**src/rtl/ntp_exec_ctrl.sv**
```systemverilog
// ntp_exec_ctrl: multi-cycle fetch/decode/execute/writeback sequencer for the
// 8-bit NTP core. Owns the PC, instruction register, operand latches, the
// architectural flags, the OUT port and the instruction/data memory handshakes.
module ntp_exec_ctrl #(
  parameter int              PC_W   = 8,
  parameter logic [PC_W-1:0] RST_PC = '0
) (
  input  logic            clk,
  input  logic            rst_n,
  input  logic            run,
  // instruction fetch
  output logic            imem_req,
  output logic [PC_W-1:0] imem_addr,
  input  logic            imem_ack,
  input  logic [15:0]     imem_data,
  // register file
  output logic [2:0]      rf_ra,
  output logic [2:0]      rf_rb,
  input  logic [7:0]      rf_da,
  input  logic [7:0]      rf_db,
  output logic            rf_we,
  output logic [2:0]      rf_wa,
  output logic [7:0]      rf_wd,
  // ALU
  output logic [4:0]      op_dec,
  output logic [7:0]      alu_a,
  output logic [7:0]      alu_b,
  output logic [7:0]      ans_ex,
  input  logic [7:0]      ans_tmp,
  input  logic [3:0]      flag_ex,
  // data memory
  output logic            dmem_req,
  output logic            dmem_we,
  output logic [7:0]      dmem_addr,
  output logic [7:0]      dmem_wdata,
  input  logic            dmem_ack,
  input  logic [7:0]      dmem_rdata,
  // architectural state
  output logic [7:0]      data_out,
  output logic [3:0]      flags,
  output logic [PC_W-1:0] pc,
  output logic            halted
);

  localparam logic [4:0] OP_NOP = 5'b10001;

  typedef enum logic [2:0] {
    S_IDLE,
    S_FETCH,
    S_DECODE,
    S_EXEC,
    S_MEM,
    S_WB,
    S_HALT
  } state_t;

  state_t state_reg;
  state_t state_next;

  logic [15:0] ir_reg;
  logic [7:0]  opa_reg;
  logic [7:0]  opb_reg;
  logic [7:0]  res_reg;

  // Instruction fields
  logic [4:0] opcode;
  logic [2:0] rd;
  logic [2:0] rs;
  logic [7:0] imm8;

  assign opcode = ir_reg[15:11];
  assign rd     = ir_reg[10:8];
  assign rs     = ir_reg[7:5];
  assign imm8   = ir_reg[7:0];

  // Opcode class decode
  logic is_undef;
  logic is_alu;
  logic is_ld;
  logic is_st;
  logic is_in;
  logic is_out;
  logic is_shift;
  logic is_jmp;
  logic is_hlt;
  logic is_jcc;
  logic use_imm;
  logic writes_res;
  logic jcc_taken;
  logic take_branch;

  assign is_undef   = (opcode == 5'b00011) || (opcode == 5'b01011) ||
                      (opcode == 5'b10010) || (opcode == 5'b10011);
  assign is_alu     = !opcode[4] && !is_undef;
  assign is_ld      = (opcode == 5'b10100);
  assign is_st      = (opcode == 5'b10101);
  assign is_in      = (opcode == 5'b10110);
  assign is_out     = (opcode == 5'b10111);
  assign is_shift   = (opcode == 5'b11001) || (opcode == 5'b11010) ||
                      (opcode == 5'b11011);
  assign is_jmp     = (opcode == 5'b10000);
  assign is_hlt     = (opcode == 5'b11000);
  assign is_jcc     = (opcode[4:2] == 3'b111);
  // Immediate class is 01xxx: operand B comes from imm8 instead of rs.
  assign use_imm    = opcode[3] && !opcode[4];
  assign writes_res = is_alu || is_in || is_shift;
  // JC/JZ/JV/JP test flag bit 0/1/2/3, i.e. the low two opcode bits.
  // Flags here are the pre-EXEC value because they only update on result ops.
  assign jcc_taken  = flags[opcode[1:0]];
  assign take_branch = is_jmp || (is_jcc && jcc_taken);

  // Datapath outputs that are simply views of latched state
  assign imem_addr  = pc;
  assign rf_ra      = rd;
  assign rf_rb      = rs;
  assign rf_wa      = rd;
  assign rf_wd      = res_reg;
  assign alu_a      = opa_reg;
  assign alu_b      = opb_reg;
  assign dmem_addr  = opb_reg;
  assign dmem_wdata = opa_reg;

  // State register
  always_ff @(posedge clk or negedge rst_n) begin
    if (!rst_n) begin
      state_reg <= S_IDLE;
    end else begin
      state_reg <= state_next;
    end
  end

  // Next-state logic and per-state strobes; strobes decode from state only so
  // an asynchronous reset drops them in the same cycle.
  always_comb begin
    state_next = state_reg;
    imem_req   = 1'b0;
    dmem_req   = 1'b0;
    dmem_we    = 1'b0;
    rf_we      = 1'b0;
    op_dec     = OP_NOP;
    halted     = 1'b0;
    case (state_reg)
      S_IDLE: begin
        if (run) begin
          state_next = S_FETCH;
        end
      end
      S_FETCH: begin
        imem_req = 1'b1;
        if (imem_ack) begin
          state_next = S_DECODE;
        end
      end
      S_DECODE: begin
        state_next = S_EXEC;
      end
      S_EXEC: begin
        op_dec = opcode;
        if (writes_res) begin
          state_next = S_WB;
        end else if (is_ld || is_st) begin
          state_next = S_MEM;
        end else if (is_hlt) begin
          state_next = S_HALT;
        end else begin
          // OUT, JMP, Jcc, NOP and undefined opcodes all return to fetch
          state_next = S_FETCH;
        end
      end
      S_MEM: begin
        dmem_req = 1'b1;
        dmem_we  = is_st;
        if (dmem_ack) begin
          state_next = is_ld ? S_WB : S_FETCH;
        end
      end
      S_WB: begin
        rf_we      = 1'b1;
        state_next = S_FETCH;
      end
      S_HALT: begin
        halted = 1'b1;
        if (run) begin
          state_next = S_FETCH;
        end
      end
      default: begin
        state_next = S_IDLE;
      end
    endcase
  end

  // Datapath registers: IR, PC, operand latches, result, flags, OUT port
  always_ff @(posedge clk or negedge rst_n) begin
    if (!rst_n) begin
      pc       <= RST_PC;
      ir_reg   <= 16'h0000;
      opa_reg  <= 8'h00;
      opb_reg  <= 8'h00;
      res_reg  <= 8'h00;
      ans_ex   <= 8'h00;
      data_out <= 8'h00;
      flags    <= 4'h0;
    end else begin
      case (state_reg)
        S_FETCH: begin
          if (imem_ack) begin
            ir_reg <= imem_data;
            pc     <= pc + PC_W'(1);
          end
        end
        S_DECODE: begin
          opa_reg <= rf_da;
          opb_reg <= use_imm ? imm8 : rf_db;
        end
        S_EXEC: begin
          if (writes_res) begin
            res_reg <= ans_tmp;
            flags   <= flag_ex;
          end
          if (is_out) begin
            data_out <= opa_reg;
          end
          if (take_branch) begin
            pc <= PC_W'(imm8);
          end
        end
        S_MEM: begin
          if (dmem_ack && is_ld) begin
            res_reg <= dmem_rdata;
          end
        end
        S_WB: begin
          ans_ex <= res_reg;
        end
        default: begin
        end
      endcase
    end
  end

endmodule
```
**config.mk**
```make
export PLATFORM = ihp-sg13g2
export DESIGN_NAME = ntp_exec_ctrl
export DESIGN_NICKNAME = d
export VERILOG_FILES = /design/src/rtl/ntp_exec_ctrl.sv
export SDC_FILE = /design/constraint.sdc
export NUM_CORES = 1
export LEC_CHECK = 0
export BUFFER_PORTS_ARGS = -buffer_cell sg13g2_buf_2
export CAP_MARGIN = 15
export CORE_UTILIZATION = 35
export CTS_CLUSTER_DIAMETER = 200
export DETAILED_ROUTE_END_ITERATION = 10
export PLACE_DENSITY_LB_ADDON = 0.08
export SETUP_SLACK_MARGIN = 0.3
export SKIP_LAST_GASP = 1
export SYNTH_ARGS = -nofsm -noshare
export SYNTH_HDL_FRONTEND = slang
export SYNTH_SLANG_ARGS = --single-unit
```
**constraint.sdc**
```tcl
create_clock -name clk -period 1.3 [get_ports clk]
set_input_delay 0.195 -clock clk [delete_from_list [all_inputs] [get_ports clk]]
set_output_delay 0.195 -clock clk [all_outputs]
set_load 0.01 [all_outputs]
```
==> reports/results.txt, run 1 <==
Status - finished, violations left
Failing checks - fanout limit
Seq pwr share - 0.445
Sw power - 3.15 mW
CTS tree - built
Final #Nets - 603
Synth warn - 1
Startpoint types - flip-flop
Critical Path Fanout Max - 4
Clock Latency Late Sink - 0.33 ns
Critical path endpoint category - output pin
Area after DPL - 7810 µm²
Max-cap viol count - 0
Worst path arrival time - 1.03 ns
Non-Filler Cell Area, Final - 9150 µm²
N_diodes - 0
Distinct cells, synth - 30
Post-Syn Instances - 338
Die width - 171 µm
Vias in the first global route - 3191
Worst-Margin Slew - 0.225 ns
CTS Hold Bufs - 0
Drt pass-1 iters - 4
Share of layout cells above drive strength 1 - 0.454
Synthesized area - 6480 µm²
Port buffer count - 151
Post-synthesis sequential area ratio - 0.537
Setup CP Type - flip-flop to output pin
CP max stage delay - 0.20 ns
Top-area cell type share of the netlist area - 0.537
Clock network power share - 0.145
Maximum clock path buffer count - 2
Worst Hold Class - input port to flip-flop
Seq cells post-synth - 71
Wire per inst - 27.1 µm
RSZ-0062 raised after global routing - true
GRT Overall Usage - 0.0702
Final GP Congestion - 0.541
Starting density of the core - 0.362
Final Hold Viols - 0
CTS buffer count - 17
Fmax - 0.815 GHz
Max reg flops - 16
Final Non-Filler Cells - 559
Detailed-route via count - 3014
Clk root buf - buf_4
Switch share - 0.280
H-tree depth - 4
Max-fanout violation count - 1
Commonest non-fill, non-tap cells in the layout - buf_2 (174), mux2_1 (64), dfrbpq_1 (62), buf_1 (48), buf_8 (38)
Setup TNS after final layout - 0 ns
Post-placement cell count - 485
Vias per inst - 5.39
Max rail drop VDD - 9450 µV
# setup viols final - 0
Final min period - 1.23 ns
Synth area leader - dfrbpq_1
Final Cycle Share - 0.944
Area growth from synthesis to layout - 41.1%
Core Box Area - 17900 µm²
WP buf/inv - 1
DRT iter0 DRCs - 119
Tapcell Cnt - 0
ANT nets after route - 0
Remaining DRCs - 0
CTS Sinks - 71
Syn avg cell area - 19.2 µm²
Power Dens Cells - 1230 nW/µm²
Syn nets - 395
Final wirelength - 15.2 mm
Fin. max-slew vios - 0
Die H - 171 µm
Max-slew headroom - 0.910
Combinational Power Share - 0.409
Delay-heaviest family, CP - simple AND/OR/NAND/NOR gates
Worst path slowest cell - dfrbpq_2
Int Power - 8.09 mW
Initial antenna violation count - 0
First-pass GRT wire length - 22.7 mm
Worst-path clk slew - 0.03 ns
WP data required - 1.11 ns
Worst-path cell chain - nor2b_2 -> and2_2 -> nand3_1 -> nor3_2 -> buf_2
Die ar. - 29300 µm²
# rows - 35
Leakage - 620 nW
Largest net degree at the start of global routing - 17
Total gr overflow - 0
Fillcell total - 1027
IO Pins - 152
Synth top area cells - dfrbpq_1 (54%), mux2_1 (18%), buf_1 (4.9%)
Leading cell type in the layout, fill and taps excluded - buf_2
Clock skew - 0.0115 ns
WHS - 0.0489 ns
Detail Placement HPWL - 11.7 mm
[power by group through the flow]
stage,Sequential (mW),Combinational (mW),Clock [mW]
after floorplan,5.02,2.28,0
after global placement,5.03,3.65,0
after detailed placement,5.06,3.65,0
after CTS,5.04,4.08,1.66
after global routing,5.14,5.02,1.77
final,5.01,4.60,1.63
[path summary, 6_finish.rpt]
check                           slack, ns  cells after the start                      from                       end
worst min register to register       0.31                      1     ans_ex[1]$_DFFE_PN0P_     ans_ex[1]$_DFFE_PN0P_
worst max register to register       0.10                     10  state_reg[0]$_DFFE_PN0P_  imem_addr[2]$_DFFE_PN0P_
max in group asynchronous            0.83                      3                     rst_n      rf_wd[1]$_DFFE_PN0P_
worst min-delay path                 0.05                      2                  rf_da[0]      alu_a[0]$_DFFE_PN0P_
min in group asynchronous            0.15                      1                     rst_n     ir_reg[1]$_DFFE_PN0P_
worst max-delay path                 0.07                      5  state_reg[2]$_DFFE_PN0P_                   dmem_we
[per-layer routing]
metal | up-vias | GRT usage | wire length (µm)
Metal1 | 1628 | - | -
Metal2 | 1343 | 0.173 | 7890
Metal3 | 43 | 0.114 | 7010
Metal4 | 0 | 0 | 255
Metal5 | - | 0 | 0
[Yosys cell counts (all sizes together)]
cell	count
a21o	3
nand3	14
a22oi	10
nand3b	3
and3	1
nand4	6
inv	18
nor2	13
nand2b	1
and4	2
xnor2	1
dfrbpq	71
o21ai	17
and2	6
nor2b	12
mux2	64
a21oi	25
nor3	5
buf	55
nand2	9
or3	1
or4	1
[worst register-to-register path: stages, from the launching register on]
cell	delay, ns
dfrbpq_2	0.20
buf_1	0.07
nand3b_1	0.14
buf_2	0.14
buf_2	0.09
buf_8	0.09
buf_16	0.08
buf_8	0.07
o21ai_1	0.04
nand3_1	0.09
a22oi_1	0.08
[cell type report]
type | instances | area [µm²] | area share
repair buffers | 244 | 2580 | 0.282
multi-input cells | 194 | 2470 | 0.270
clock inverters | 9 | 49.0 | 0.00536
inverters | 18 | 118 | 0.0129
clock buffers | 23 | 435 | 0.0476
flip-flops and latches | 71 | 3490 | 0.382
[metrics by stage]
stage | setup WS [ns] | power (mW) | util
4_1_cts | 0.0347 | 10.8 | 0.486
3_3_place_gp | 0.0742 | 8.68 | 0.436
5_1_grt | -0.0168 | 11.9 | 0.511
6_report | 0.0728 | 11.2 | 0.511
3_5_place_dp | 0.0609 | 8.71 | 0.436
2_1_floorplan | 0.144 | 7.30 | -
[timing repair]
action,4_1_cts,5_1_grt
pin swaps,22,19
setup buffers,25,17
setup endpoints to repair,59,75
gates resized for setup,50,45
[kinds of logic (layout without fill, tap and decap cells)]
group,count (synthesis),count (layout),share of synthesized area
flops,71,71,0.537
simple gates,74,74,0.109
buf+inv,73,294,0.0921
compound gates,55,55,0.0814
mux,64,64,0.179
xor+xnor,1,1,0.00224
No activity file was read; power rests on OpenSTA's default activity.
==> run 2, diff against run 1 <==
- CTS_BUF_LIST: default -> sg13g2_buf_16
==> run 2 against run 1 <==
The flow still finishes with violations (fanout limit). Register-to-register slack better by 0.04 ns. Clock power up 66%. Global-route usage down 0.065 points. Final area up 3.4%. Critical path depth up 4. Non-clock buffer count down 2. Die area unchanged. Clock skew up 0.0051 ns. Via count down 0.17%. Sequential share of layout area down 1.2 points. Setup slack better by 0.069 ns. Combinational power down 1%. Critical endpoint is now imem_addr[7]$_DFFE_PN0P_.
==> reports/results.txt, run 2 (same netlist as run 1, synthesis figures left out) <==
Status - finished, violations left
Failing checks - fanout limit
WHS - 0.166 ns
First-pass GRT wire length - 22.6 mm
Largest net degree at the start of global routing - 17
CTS buffer count - 17
# rows - 35
End of the critical path - imem_addr[7]$_DFFE_PN0P_
Drt pass-1 iters - 4
CTS Sinks - 71
Seq pwr share - 0.409
Leading cell type in the layout, fill and taps excluded - buf_2
Max-fanout violation count - 1
Starting density of the core - 0.362
Detailed-route via count - 3009
Critical R2R Launch - state_reg[1]$_DFFE_PN0P_
IO Pins - 152
Initial antenna violation count - 0
Worst path arrival time - 1.23 ns
# setup viols final - 0
Core Box Area - 17900 µm²
DRT iter0 DRCs - 143
CP startpoint - state_reg[1]$_DFFE_PN0P_
WL Metal4 - 282 µm
Final GP Congestion - 0.541
Area growth from synthesis to layout - 45.9%
Max reg flops - 16
Power Dens Cells - 1300 nW/µm²
GRT Overall Usage - 0.0695
Die width - 171 µm
Worst-path clk slew - 0.02 ns
Setup TNS after final layout - 0 ns
Worst-Margin Slew - 0.226 ns
Reg2reg path depth - 9
Final #Nets - 601
Combinational Power Share - 0.370
Vias per inst - 5.40
Clock network power share - 0.220
Metal2 WL - 8.03 mm
Fillcell total - 994
R2r setup slk - 0.14 ns
Max rail drop VDD - 12800 µV
Critical path endpoint category - flip-flop
Clock Latency Late Sink - 0.22 ns
Final min period - 1.16 ns
Final Cycle Share - 0.891
Wire length on Metal3 - 6.93 mm
Die ar. - 29300 µm²
Detail Placement HPWL - 11.7 mm
Tapcell Cnt - 0
Leakage - 613 nW
WP data required - 1.37 ns
Vias in the first global route - 3167
Max-slew headroom - 0.910
CTS tree - built
Max-cap viol count - 0
ANT nets after route - 0
Clock skew - 0.0167 ns
N_diodes - 0
Switch share - 0.269
Startpoint types - flip-flop
Reg-to-Reg End - imem_addr[7]$_DFFE_PN0P_
Commonest non-fill, non-tap cells in the layout - buf_2 (166), mux2_1 (64), dfrbpq_1 (61), buf_1 (49), inv_1 (28)
H-tree depth - 4
Critical Path Fanout Max - 7
Wire per inst - 27.4 µm
Worst Hold Class - input port to flip-flop
Maximum clock path buffer count - 2
Remaining DRCs - 0
Setup CP Type - flip-flop to flip-flop
Port buffer count - 151
RSZ-0062 raised after global routing - true
Fmax - 0.863 GHz
CTS Hold Bufs - 0
Sw power - 3.30 mW
Final Hold Viols - 0
Final wirelength - 15.2 mm
Share of layout cells above drive strength 1 - 0.433
Fin. max-slew vios - 0
Total gr overflow - 0
Int Power - 8.96 mW
Clk root buf - buf_16
Die H - 171 µm
[run 2: changes by cell type in the layout (fill, tap and decap cells not counted), moves of 2 or more]
| cell | change |
|---|---|
| inv_4 | -2 |
| buf_8 | -20 |
| inv_1 | +6 |
| buf_2 | -8 |
| buf_16 | +18 |
| nand2_1 | +3 |
| nand2_2 | -3 |
[run 2: cell type report]
cell class	instances	area, µm²	area share
clock inverters	15	81.6	0.00863
multi-input cells	194	2450	0.259
inverters	18	122	0.0129
flip-flops and latches	71	3500	0.370
repair buffers	242	2540	0.269
clock buffers	17	771	0.0815
[run 2: what timing repair did]
action                                  CTS  global route
endpoints found under the setup margin   59            64
resized for setup                        47            34
setup buffers                            18            22
pin swaps                                20             9
[run 2: metal layers]
layer	GRT usage	share of wire	vias to the layer above
Metal1	-	-	1632
Metal2	0.173	0.53	1325
Metal3	0.112	0.45	52
Metal4	0	0.019	0
Metal5	0	0	-
[run 2: worst min-delay path by stage]
stage | start | endpoint | slack, ns | cells past startpoint
CTS | imem_data[4] | ir_reg[4]$_DFFE_PN0P_ | 0.16 | 2
global route | rf_da[2] | alu_a[2]$_DFFE_PN0P_ | 0.12 | 2
global placement | alu_b[5]$_DFFE_PN0P_ | alu_b[5]$_DFFE_PN0P_ | 0.31 | 2
detailed placement | alu_b[5]$_DFFE_PN0P_ | alu_b[5]$_DFFE_PN0P_ | 0.31 | 2
floorplan | rst_n | alu_a[0]$_DFFE_PN0P_ | 0.29 | 0
finish | rf_da[0] | alu_a[0]$_DFFE_PN0P_ | 0.17 | 2
[run 2: through the flow]
stage / power [mW] / worst slack, ns / instances / cell area, µm² / util
2_1_floorplan: 7.30 / 0.144 / 338 / 6520 / -
3_3_place_gp: 8.68 / 0.0742 / 485 / 7810 / 0.436
3_5_place_dp: 8.71 / 0.0609 / 485 / 7810 / 0.436
4_1_cts: 11.9 / 0.123 / 535 / 9020 / 0.504
5_1_grt: 12.9 / 0.0798 / 557 / 9460 / 0.528
6_report: 12.3 / 0.141 / 557 / 9460 / 0.528
[run 2: power by group through the flow]
stage | Clock, mW | Combinational (mW) | Sequential (mW)
4_1_cts | 2.74 | 4.09 | 5.04
3_3_place_gp | 0 | 3.65 | 5.03
3_5_place_dp | 0 | 3.65 | 5.06
5_1_grt | 2.84 | 4.95 | 5.16
6_report | 2.70 | 4.54 | 5.02
2_1_floorplan | 0 | 2.28 | 5.02
[run 2: worst max-delay path, stage by stage, from the launching register on]
cell and delay (ns):
dfrbpq_2 0.20, buf_8 0.08, nand3b_1 0.14, buf_4 0.14, buf_1 0.09, buf_8 0.08, nor2_1 0.06, a21o_1 0.08
nand3_1 0.09, o21ai_1 0.06
==> run 3, diff against run 2 <==
- BUFFER_PORTS_ARGS: -buffer_cell sg13g2_buf_2 -> default
- CELL_PAD_IN_SITES_DETAIL_PLACEMENT: default -> 2
- CELL_PAD_IN_SITES_GLOBAL_PLACEMENT: default -> 2
- CORE_MARGIN: default -> 30
- DONT_BUFFER_PORTS: default -> 1
==> run 3 against run 2 <==
The run still ends with fanout limit unresolved. Clock skew decreased by 0.0014 ns. Critical path type unchanged. Non-clock buffer count fell by 164. Hold slack lost 0.077 ns.
==> reports/results.txt, run 3 (same netlist as run 1, synthesis figures left out) <==
Final Total Pwr - 11.3 mW
Final GP Congestion - 0.552
Metal2 WL - 8.82 mm
# setup viols final - 0
CTS tree - built
Final Cycle Share - 0.942
WP data required - 1.40 ns
Status - finished, violations left
WL Metal4 - 25 µm
Worst-path clk slew - 0.02 ns
Max-cap viol count - 0
Worst Hold Class - input port to async pin
Setup ws final - 0.0757 ns
Clock Latency Late Sink - 0.22 ns
Starting density of the core - 0.361
# rows - 35
IO Pins - 152
CTS Sinks - 71
Startpoint types - flip-flop
Remaining DRCs - 0
Drt pass-1 iters - 4
Failing checks - fanout limit
Port buffer count - 0
Max-slew headroom - 0.883
Core Box Area - 18000 µm²
Clk root buf - buf_16
RSZ-0062 raised after global routing - true
Detail Placement HPWL - 12.6 mm
Die H - 196 µm
Critical path endpoint category - flip-flop
Worst path arrival time - 1.32 ns
Leading cell type in the layout, fill and taps excluded - mux2_1
Commonest non-fill, non-tap cells in the layout - mux2_1 (64), dfrbpq_1 (63), buf_1 (39), inv_1 (28), a21oi_1 (25)
Max reg flops - 16
DRT iter0 DRCs - 105
Wire length on Metal3 - 8.03 mm
Power Dens Cells - 1440 nW/µm²
Wire per inst - 43.0 µm
First-pass GRT wire length - 23.9 mm
N_diodes - 0
Critical Path Fanout Max - 8
Final Hold Viols - 0
Area growth from synthesis to layout - 21.2%
Worst slack, placed - -0.0217 ns
Area after DPL - 6410 µm²
ANT nets after route - 0
Initial antenna violation count - 0
Final core utilization - 0.437
Non-Filler Cell Area, Final - 7850 µm²
Tapcell Cnt - 0
Final wirelength - 16.9 mm
Top sig layer - Metal4
Die ar. - 38500 µm²
Final #Nets - 437
Largest net degree at the start of global routing - 72
Max-fanout violation count - 1
Die width - 196 µm
Worst-Margin Slew - 0.294 ns
Max rail drop VDD - 29000 µV
Final min period - 1.22 ns
Detailed-route via count - 2547
Maximum clock path buffer count - 2
Fillcell total - 1115
Vias in the first global route - 2828
Leakage - 687 nW
Setup CP Type - flip-flop to flip-flop
Setup TNS after final layout - 0 ns
Fmax - 0.817 GHz
H-tree depth - 4
Total gr overflow - 0
Vias per inst - 6.48
CTS buffer count - 17
Clock skew - 0.0153 ns
CTS Hold Bufs - 0
Share of layout cells above drive strength 1 - 0.221
Fin. max-slew vios - 0
GRT Overall Usage - 0.0580
[run 3: cell count changes in the layout (fill, tap and decap cells not counted), sizes merged]
| cell | previous run | this run |
|---|---|---|
| buf | 259 | 95 |
[run 3: final timing paths]
path / from / to / slack, ns / depth (start not counted)
max: state_reg[2]$_DFFE_PN0P_ / rf_wd[6]$_DFFE_PN0P_ / 0.08 / 6
min: rst_n / imem_addr[2]$_DFFE_PN0P_ / 0.09 / 0
min reg2reg: ir_reg[4]$_DFFE_PN0P_ / ir_reg[4]$_DFFE_PN0P_ / 0.34 / 1
max in group asynchronous: rst_n / state_reg[0]$_DFFE_PN0P_ / 1.16 / 0
max reg2reg: state_reg[2]$_DFFE_PN0P_ / rf_wd[6]$_DFFE_PN0P_ / 0.08 / 6
min in group clk: rf_da[1] / alu_a[1]$_DFFE_PN0P_ / 0.10 / 1
[run 3: what timing repair did]
item                                   in CTS  in global routing
endpoints found under the hold margin       0                  0
resized for setup                          51                 19
pin swaps                                  14                  8
setup buffers                              27                  6
setup endpoints to repair                  68                 81
[run 3: final cells by class]
cell class                 instances  area, µm²  area share
clock buffer                      17        771      0.0982
clock inverter                    15       81.6      0.0104
inverter                          18        111      0.0141
multi-input combinational        194       2450       0.312
sequential                        71       3490       0.445
timing repair buffer              78        947       0.121
[run 3: worst max-delay path: stages (launching register included)]
cell and delay [ns]:
dfrbpq_2 0.19, nor2b_2 0.11, and2_2 0.13, nand4_1 0.16
o21ai_1 0.21, buf_8 0.14, mux2_1 0.16
[run 3: metrics by stage]
stage	instances	hold slack, ns
detailed placement	328	0.327
global route	393	0.0428
finish	393	0.0895
CTS	387	0.0905
floorplan	338	0.292
global placement	328	0.326
[run 3: per-layer routing]
layer | up-vias | global-route usage
Metal4 | 0 | 0
Metal3 | 12 | 0.0990
Metal2 | 1236 | 0.137
Metal5 | - | 0
Metal1 | 1299 | -
[run 3: power breakdown]
part           switching (mW)  internal, mW
clock                   0.825          1.92
combinational            1.38          1.79
sequential              0.963          4.46
total                    3.17          8.17
